### src/rtl/gcd_ctrl_if.sv
// Handshake, datapath-control and status bundle between gcd_ctrl and its environment.
// master = controller side, slave = datapath / producer / consumer side.
interface gcd_ctrl_if #(
  parameter int CNT_W = 16
);
  logic             operand_val;
  logic             operand_rdy;
  logic             result_val;
  logic             result_rdy;
  logic             A_en;
  logic             B_en;
  logic [1:0]       A_sel;
  logic             B_sel;
  logic             B_zero;
  logic             A_lt_B;
  logic             busy;
  logic [CNT_W-1:0] cycle_count;
  logic             result_err;

  modport master (
    input  operand_val, result_rdy, B_zero, A_lt_B,
    output operand_rdy, result_val, A_en, B_en, A_sel, B_sel,
           busy, cycle_count, result_err
  );

  modport slave (
    output operand_val, result_rdy, B_zero, A_lt_B,
    input  operand_rdy, result_val, A_en, B_en, A_sel, B_sel,
           busy, cycle_count, result_err
  );
endinterface

### src/rtl/gcd_ctrl.sv
// Subtract-and-swap GCD controller: sequences the A/B datapath from its B_zero/A_lt_B flags.
// Optional GCD_CTRL_TIMEOUT_EN forces termination (result_err=1) after MAX_ITER CALC cycles.
module gcd_ctrl #(
  parameter int CNT_W    = 16,
  parameter int MAX_ITER = 1024
) (
  input  logic       clk,
  input  logic       reset,
  gcd_ctrl_if.master bus
);
  // state  | meaning
  // IDLE   | ready for an operand pair
  // CALC   | swap / subtract until B reaches zero
  // DONE   | result_data valid, waiting for result_rdy
  typedef enum logic [1:0] {
    S_IDLE = 2'd0,
    S_CALC = 2'd1,
    S_DONE = 2'd2
  } state_e;

  state_e           state_q, state_d;
  logic [CNT_W-1:0] cnt_q, cnt_d;
  logic             err_q, err_d;
  logic             natural_end;
  logic             force_end;

  if (MAX_ITER < 1 || MAX_ITER >= (2 ** CNT_W)) begin : g_bad_max_iter
    $error("gcd_ctrl: MAX_ITER out of range for CNT_W");
  end

  assign natural_end = bus.B_zero & ~bus.A_lt_B;

`ifdef GCD_CTRL_TIMEOUT_EN
  localparam logic [CNT_W-1:0] LAST_CNT = CNT_W'(MAX_ITER - 1);
  assign force_end = (cnt_q == LAST_CNT) && !natural_end;
`else
  assign force_end = 1'b0;
`endif

  always_ff @(posedge clk) begin
    if (reset) begin
      state_q <= S_IDLE;
      cnt_q   <= '0;
      err_q   <= 1'b0;
    end else begin
      state_q <= state_d;
      cnt_q   <= cnt_d;
      err_q   <= err_d;
    end
  end

  always_comb begin
    state_d         = state_q;
    cnt_d           = cnt_q;
    err_d           = err_q;
    bus.operand_rdy = 1'b0;
    bus.result_val  = 1'b0;
    bus.A_en        = 1'b0;
    bus.B_en        = 1'b0;
    bus.A_sel       = 2'd0;
    bus.B_sel       = 1'b0;
    bus.busy        = (state_q != S_IDLE);
    bus.cycle_count = cnt_q;
    bus.result_err  = err_q;

    case (state_q)
      S_IDLE: begin
        bus.operand_rdy = 1'b1;
        if (bus.operand_val) begin
          bus.A_en = 1'b1;
          bus.B_en = 1'b1;
          cnt_d    = '0;
          err_d    = 1'b0;
          state_d  = S_CALC;
        end
      end
      S_CALC: begin
        cnt_d = (&cnt_q) ? cnt_q : cnt_q + CNT_W'(1);
        if (force_end) begin
          err_d   = 1'b1;
          state_d = S_DONE;
        end else if (bus.A_lt_B) begin
          bus.A_en  = 1'b1;
          bus.B_en  = 1'b1;
          bus.A_sel = 2'd1;
          bus.B_sel = 1'b1;
        end else if (!bus.B_zero) begin
          bus.A_en  = 1'b1;
          bus.A_sel = 2'd2;
        end else begin
          state_d = S_DONE;
        end
      end
      S_DONE: begin
        bus.result_val = 1'b1;
        if (bus.result_rdy) state_d = S_IDLE;
      end
      default: state_d = S_IDLE;
    endcase
  end
endmodule

### src/flat_wrapper.sv
// flat-port wrapper written by rule: the top's interface ports become plain ports
module gcd_ctrl_flat 
#(
  parameter int CNT_W    = 16,
  parameter int MAX_ITER = 1024
)
  (clk, reset, bus_operand_val, bus_result_rdy, bus_B_zero, bus_A_lt_B, bus_operand_rdy, bus_result_val, bus_A_en, bus_B_en, bus_A_sel, bus_B_sel, bus_busy, bus_cycle_count, bus_result_err);
  gcd_ctrl_if #(.CNT_W(CNT_W)) bus_i ();
  input  logic clk;
  input  logic reset;
  input wire logic [$bits(bus_i.operand_val)-1:0] bus_operand_val;
  input wire logic [$bits(bus_i.result_rdy)-1:0] bus_result_rdy;
  input wire logic [$bits(bus_i.B_zero)-1:0] bus_B_zero;
  input wire logic [$bits(bus_i.A_lt_B)-1:0] bus_A_lt_B;
  output wire logic [$bits(bus_i.operand_rdy)-1:0] bus_operand_rdy;
  output wire logic [$bits(bus_i.result_val)-1:0] bus_result_val;
  output wire logic [$bits(bus_i.A_en)-1:0] bus_A_en;
  output wire logic [$bits(bus_i.B_en)-1:0] bus_B_en;
  output wire logic [$bits(bus_i.A_sel)-1:0] bus_A_sel;
  output wire logic [$bits(bus_i.B_sel)-1:0] bus_B_sel;
  output wire logic [$bits(bus_i.busy)-1:0] bus_busy;
  output wire logic [$bits(bus_i.cycle_count)-1:0] bus_cycle_count;
  output wire logic [$bits(bus_i.result_err)-1:0] bus_result_err;
  assign bus_i.operand_val = bus_operand_val;
  assign bus_i.result_rdy = bus_result_rdy;
  assign bus_i.B_zero = bus_B_zero;
  assign bus_i.A_lt_B = bus_A_lt_B;
  assign bus_operand_rdy = bus_i.operand_rdy;
  assign bus_result_val = bus_i.result_val;
  assign bus_A_en = bus_i.A_en;
  assign bus_B_en = bus_i.B_en;
  assign bus_A_sel = bus_i.A_sel;
  assign bus_B_sel = bus_i.B_sel;
  assign bus_busy = bus_i.busy;
  assign bus_cycle_count = bus_i.cycle_count;
  assign bus_result_err = bus_i.result_err;
  gcd_ctrl #(.CNT_W(CNT_W), .MAX_ITER(MAX_ITER)) u_core (.clk(clk), .reset(reset), .bus(bus_i));
endmodule
### config.mk
export PLATFORM = asap7
export DESIGN_NAME = gcd_ctrl_flat
export DESIGN_NICKNAME = d
export VERILOG_FILES = /design/src/rtl/gcd_ctrl_if.sv /design/src/rtl/gcd_ctrl.sv /design/src/flat_wrapper.sv
export SDC_FILE = /design/constraint.sdc
export NUM_CORES = 1
export LEC_CHECK = 0
export ABC_AREA = 1
export BUFFER_PORTS_ARGS = -buffer_cell BUFx2_ASAP7_75t_R
export CORE_MARGIN = 1
export CORE_UTILIZATION = 50
export CORNER = WC
export DETAILED_ROUTE_END_ITERATION = 8
export HOLD_SLACK_MARGIN = 2.0
export MAX_ROUTING_LAYER = M5
export PLACE_DENSITY = 0.82
export SYNTH_ARGS = -nofsm -noshare
export SYNTH_HDL_FRONTEND = slang
export SYNTH_SLANG_ARGS = --single-unit
### constraint.sdc
# times in ps, capacitances in fF
create_clock -name clk -period 365 [get_ports clk]
set_input_delay 36.5 -clock clk [delete_from_list [all_inputs] [get_ports clk]]
set_output_delay 36.5 -clock clk [all_outputs]
set_load 1 [all_outputs]
Word-level counts from Yosys, hierarchy flattened
Cells that the tools add are included.
{"block": "totals", "register_bits": 18, "out_inout_bits": 25, "wordCells": 36}
{"block": "classes", "n_addsub": 1, "eq_ne": 7, "n_mux": 20, "n_reduce_logical": 6}
{"operator": "16-bit 2-to-1 mux", "n": 2}
{"operator": "16-bit one-hot mux with 2 select lines", "n": 1}
{"operator": "16-bit by 1-bit adder with 16-bit output, second input constant", "n": 1}
{"operator": "16-bit AND reduction", "n": 1}
{"operator": "2-bit 2-to-1 mux", "n": 7}
{"operator": "2-bit != test, second input constant", "n": 5}
{"operator": "1-bit 2-to-1 mux", "n": 7}
{"operator": "2-bit one-hot mux with 3 select lines", "n": 1}
{"operator": "1-bit one-hot mux with 2 select lines", "n": 2}
{"operator": "4-bit AND reduction", "n": 1}
{"operator": "2-bit nonzero test", "n": 2}
{"operator": "3-bit AND reduction", "n": 1}
{"operator": "2-bit by 1-bit equality test with 1-bit output, second input constant", "n": 1}
{"operator": "2-bit equality test, second input constant", "n": 1}
{"operator": "2-bit zero test", "n": 1}

Depth between registers and ports, before layout
{"block": "logic_depth", "depth_word": 3, "mapped_depth": 8}

Worst setup path after synthesis
No wires, ideal clock.
{"block": "synth_timing", "path_type": "register to register", "from": "register u_core.cnt_q[0], in the netlist u_core.bus.cycle_count[0]", "to": "register u_core.cnt_q[9], in the netlist u_core.bus.cycle_count[9]", "setup_ps": 29.9, "t_arrival_ps": 353.0, "t_required_ps": 335.1, "setup_slack_ps": -17.9, "stages_incl_launch_ff": 9, "period_less_slack_ps": 382.9, "path_cell_list": "DFFHQNx1 -> NOR2x2 -> NAND2x2 -> NOR2x2 -> NAND2x2 -> OAI21x1 -> BUFx6f -> NAND2x1 -> AOI21x1"}
{"block": "synth_via", "elab_chain_cells": 3, "word_cells_on_any_way": 6, "cone_classes": "1 x add/sub; 1 x eq/ne; 2 x mux; 2 x reduce/logical"}
{"item": "start: declaration", "line": "gcd_ctrl.sv:22", "source": "logic [CNT_W-1:0] cnt_q, cnt_d;"}
{"item": "start signal: assignment", "line": "gcd_ctrl.sv:47", "source": "cnt_q <= cnt_d;"}
{"item": "16-bit by 1-bit adder with 16-bit output or 16-bit AND reduction (tied branches)", "line": "gcd_ctrl.sv:78", "source": "cnt_d = (&cnt_q) ? cnt_q : cnt_q + CNT_W'(1);"}
{"item": "16-bit 2-to-1 mux or 2-bit != test (tied branches)"}
{"item": "16-bit one-hot mux with 2 select lines or 3-bit AND reduction (tied branches)"}
Several ways; a longest one is shown, not always the timed one. The select of a mux whose other input is x is not followed.
A chain may end at the register's enable or synchronous reset.

Final worst setup path
{"block": "layout_timing", "from": "register u_core.state_q[0]", "to": "output bus_A_en"}
{"block": "layout_via", "elab_chain_cells": 2, "word_cells_on_any_way": 3, "cone_classes": "1 x eq/ne; 1 x mux; 1 x reduce/logical"}
{"item": "start: declaration", "line": "gcd_ctrl.sv:21", "source": "state_e state_q, state_d;"}
{"item": "start signal: assignment", "line": "gcd_ctrl.sv:46", "source": "state_q <= state_d;"}
{"item": "2-bit by 1-bit equality test with 1-bit output or 2-bit zero test (tied branches)", "line": "gcd_ctrl.sv:66", "source": "case (state_q)"}
{"item": "1-bit one-hot mux with 2 select lines *", "line": "gcd_ctrl.sv:66"}
{"item": "end: declaration", "line": "flat_wrapper.sv:17", "source": "output wire logic [$bits(bus_i.A_en)-1:0] bus_A_en;"}
Every way passes the cells marked *; elsewhere a longest branch is shown, timed or not.

==> results by group <==
Power and ir drop
  – Static leakage: 330.8 nW
  – Tot Pwr: 0.09583 mW
  – Power Density: ~3700 mW/mm^2
  – Worst vdd ir: around 0.0016 V

Global routing
  – Pin count of the biggest net entering global routing: 13
  – GRT Residual Overflow: 0
  – First-pass GRT wire length: 630 microns
  – Vias in the first global route: 1,479
  – Overall Global Routing Usage: 0.09375

Critical path
  – Setup slack, reg-to-reg: around 7 ps
  – Slowest CP cell: DFFHQNx1
  – Setup crit end kind: output port
  – Slowest stage delay, CP: 112 ps
  – Most frequent CP cell: AO21x1
  – Top delay family on crit path: flip-flops
  – Startpoint Class: flop
  – RR Startpoint: u_core.bus.cycle_count[2]$_SDFFE_PP0P_
  – Critical path fanouts, max: 4
  – R2R cell count: 9
  – Reg2reg end: u_core.bus.cycle_count[12]$_SDFFE_PP0P_
  – Crit-path cells: INVx2 > AND3x1 > AO21x1 > AO21x1 > BUFx3
  – Crit path kind: flop to output port
  – Critical path required time: 329 ps
  – Crit path DAT: 337 ps
  – Buf/Inv on CP: 2

Place
  – Post-DP HPWL: between 200 and 300 microns
  – IO Port Bufs: 29
  – Placed instance count: 259
  – Dpl ws: -1.268 ps
  – Gpl congestion: 0.5532

Timing
  – RSZ-0062 raised after global routing: yes
  – Period minus WS final: 373.5 ps
  – Final hold viol count: 0
  – Setup TNS: -8.549 ps
  – Peak Freq: 2677 MHz
  – Clock Skew: 6.194 ps
  – Final setup margin: -8.549 ps
  – Final setup vio count: 1
  – Worst Tran Pin Value: 90.64 ps
  – Max_slew headroom: 0.7167
  – Slew Limit Fails: 0
  – Final period utilization: 1.023

Yosys
  – Synth Cell Area: 19.45 sq um
  – Share of the synthesized area in the top cell type: 0.2699
  – Most frequent cell after synthesis: NAND2x1
  – Mapped Avg Cell Area: 0.1124 sq um
  – Main synth FF type: DFFHQNx1
  – Most common library cells after synthesis: NAND2x1 (36), INVx1 (27), NOR2x1 (22), DFFHQNx1 (18), AOI21x1 (16)
  – Async set or reset register ratio after synthesis: 0
  – Mapped Nets: 179
  – Synth area leaders: DFFHQNx1 (27%), NAND2x1 (16%), NOR2x1 (9.9%)
  – Synth unique cells: 19
  – Area leader, netlist: DFFHQNx1
  – Ys Warns: 1
  – Synth Instances: roughly 170
  – Synthesis-stage register bit count: 18
  – Sequential share of the synthesized area: 0.2699

Floorplanning
  – Num rows: 22
  – Initial Utilization: 0.5273
  – Io pins: 31
  – CORE AREA: 36.89 sq um
  – Die Wd: 8.236 microns
  – Die ar.: roughly 68 sq um
  – Die H: 8.236 microns

Finish
  – Fill count: 207
  – ANT cells: 0
  – Layout Nets: 244
  – Share of layout cells above drive strength 1: 0.3882
  – Multi-input gate area: 12.52 sq um
  – Post-Layout Cell Count: 281
  – FF/Latch Area: 5.249 sq um
  – Area grow syn2layout: 32.46%

Flow run
  – Max Cap Viol: 0

Clock network
  – Clock Root Buffer: BUFx2
  – CTS H-tree depth: 1
  – Clock transition at path regs: 52 ps
  – CTS tree: built
  – CTS buffer count: 3
  – CTS max path bufs: 2
  – Worst skew pair latency: 69 ps
  – Clk sinks: 18

Hold path
  – Hold EP: u_core.bus.cycle_count[15]$_SDFFE_PP0P_
  – Hold Crit Depth: 3
  – Hold path start: reset
  – HP Class: input port to flop

Detailed routing
  – First drt pass iteration count: 3
  – Vias: around 1,600
  – Residual DRC: 0
  – Drt first-iter violations: 6
  – Routed Antenna Nets: 0
  – Routed Wire Length: 394 microns
  – Routed vias/inst: 5.534
  – Routed WL per cell: 1.402 microns

Run status
  – Outcome: finished, violations left
  – Violated checks: setup timing
routing by layer:
layer	vias up	global-route usage	routed length (microns)
M1	657	-	-
M2	806	0.1550	151
M3	65	0.1483	200
M4	27	0.01781	23
M5	0	0.02771	18
M6	0	-	0
M7	-	-	0
area by class of cell:
cell class,instances,share of cell area
tap,44,0.04980
sequential,18,0.2037
clock buffer,4,0.01302
tie,1,0.001698
multi-input combinational,121,0.4861
inverter,27,0.04754
timing repair buffer,66,0.1981
per-stage QoR:
step	hold WS, ps	instance area, sq um	utilization
6_report	22.95	25.76	0.6984
5_1_grt	21.64	25.76	0.6984
4_1_cts	23.00	24.82	0.6727
3_5_place_dp	79.22	23.77	0.6443
3_3_place_gp	79.10	23.77	0.6443
2_1_floorplan	54.37	19.45	-
placed cells by master, fill, tap and decap left out:
cell type  count
TIELOx1        1
NOR3x1         3
DFFHQNx1      18
NOR2x2         3
AND3x1         2
AND2x4         1
OA21x2         2
NAND3x1        5
XOR2x2         3
AOI21x1       16
BUFx2         61
INVx2          3
AND2x2         7
BUFx4f         1
INVx1         24
NAND2x2        3
NAND2x1       36
OAI21x1        8
OR3x1          3
NOR2x1        22
BUFx6f         3
BUFx3          5
AO21x1         7
sequential cells by signal (all words and copies together), names as in the netlist:
signal                  cells
u_core.bus.cycle_count     16
u_core.state_q              2
cell families after synthesis:
family / count (synthesis) / synth area share
AOI/OAI and AO/OA: 33 / 0.1859
xor gates and xnor gates: 3 / 0.02474
buffers and inverters: 33 / 0.08696
DFF: 18 / 0.2699
other: 1 / 0.002249
and+or+nand+nor: 85 / 0.4303
worst register-to-register path, stage by stage (launching register included):
cell and delay, ps:
DFFHQNx1 91, BUFx3 37, NOR2x2 25, NAND2x2 27
NOR2x2 22, NAND2x2 17, OAI21x1 37, BUFx3 46
NAND2x1 18, AOI21x1 17
report_power, final:
| part | switching [mW] | internal, mW |
|---|---|---|
| combinational | 0.0118 | 0.0106 |
| sequential | 0.000883 | 0.0466 |
| clock | 0.0151 | 0.0105 |
| total | 0.0278 | 0.0677 |
worst max-delay path by stage:
stage	end	cells after the start	slack, ps	start
global route	bus_A_en	5	-19	u_core.state_q[0]$_SDFFE_PP0P_
detailed placement	u_core.bus.cycle_count[14]$_SDFFE_PP0P_	8	-1	u_core.bus.cycle_count[2]$_SDFFE_PP0P_
finish	bus_A_en	5	-9	u_core.state_q[0]$_SDFFE_PP0P_
CTS	bus_A_en	5	-7	u_core.state_q[0]$_SDFFE_PP0P_
floorplan	u_core.bus.cycle_count[9]$_SDFFE_PP0P_	8	-16	u_core.bus.cycle_count[0]$_SDFFE_PP0P_
global placement	u_core.bus.cycle_count[14]$_SDFFE_PP0P_	8	2	u_core.bus.cycle_count[2]$_SDFFE_PP0P_
timing repair:
| item | CTS | global route |
|---|---|---|
| cloned | 0 | 1 |
| setup buffers | 5 | 9 |
| endpoints found under the hold margin | 4 | 0 |
| pin swaps | 4 | 8 |
| resized for setup | 5 | 6 |
| setup endpoints to repair | 4 | 15 |
| hold buffers | 3 | 0 |
No activity file was read; power rests on OpenSTA's default activity.
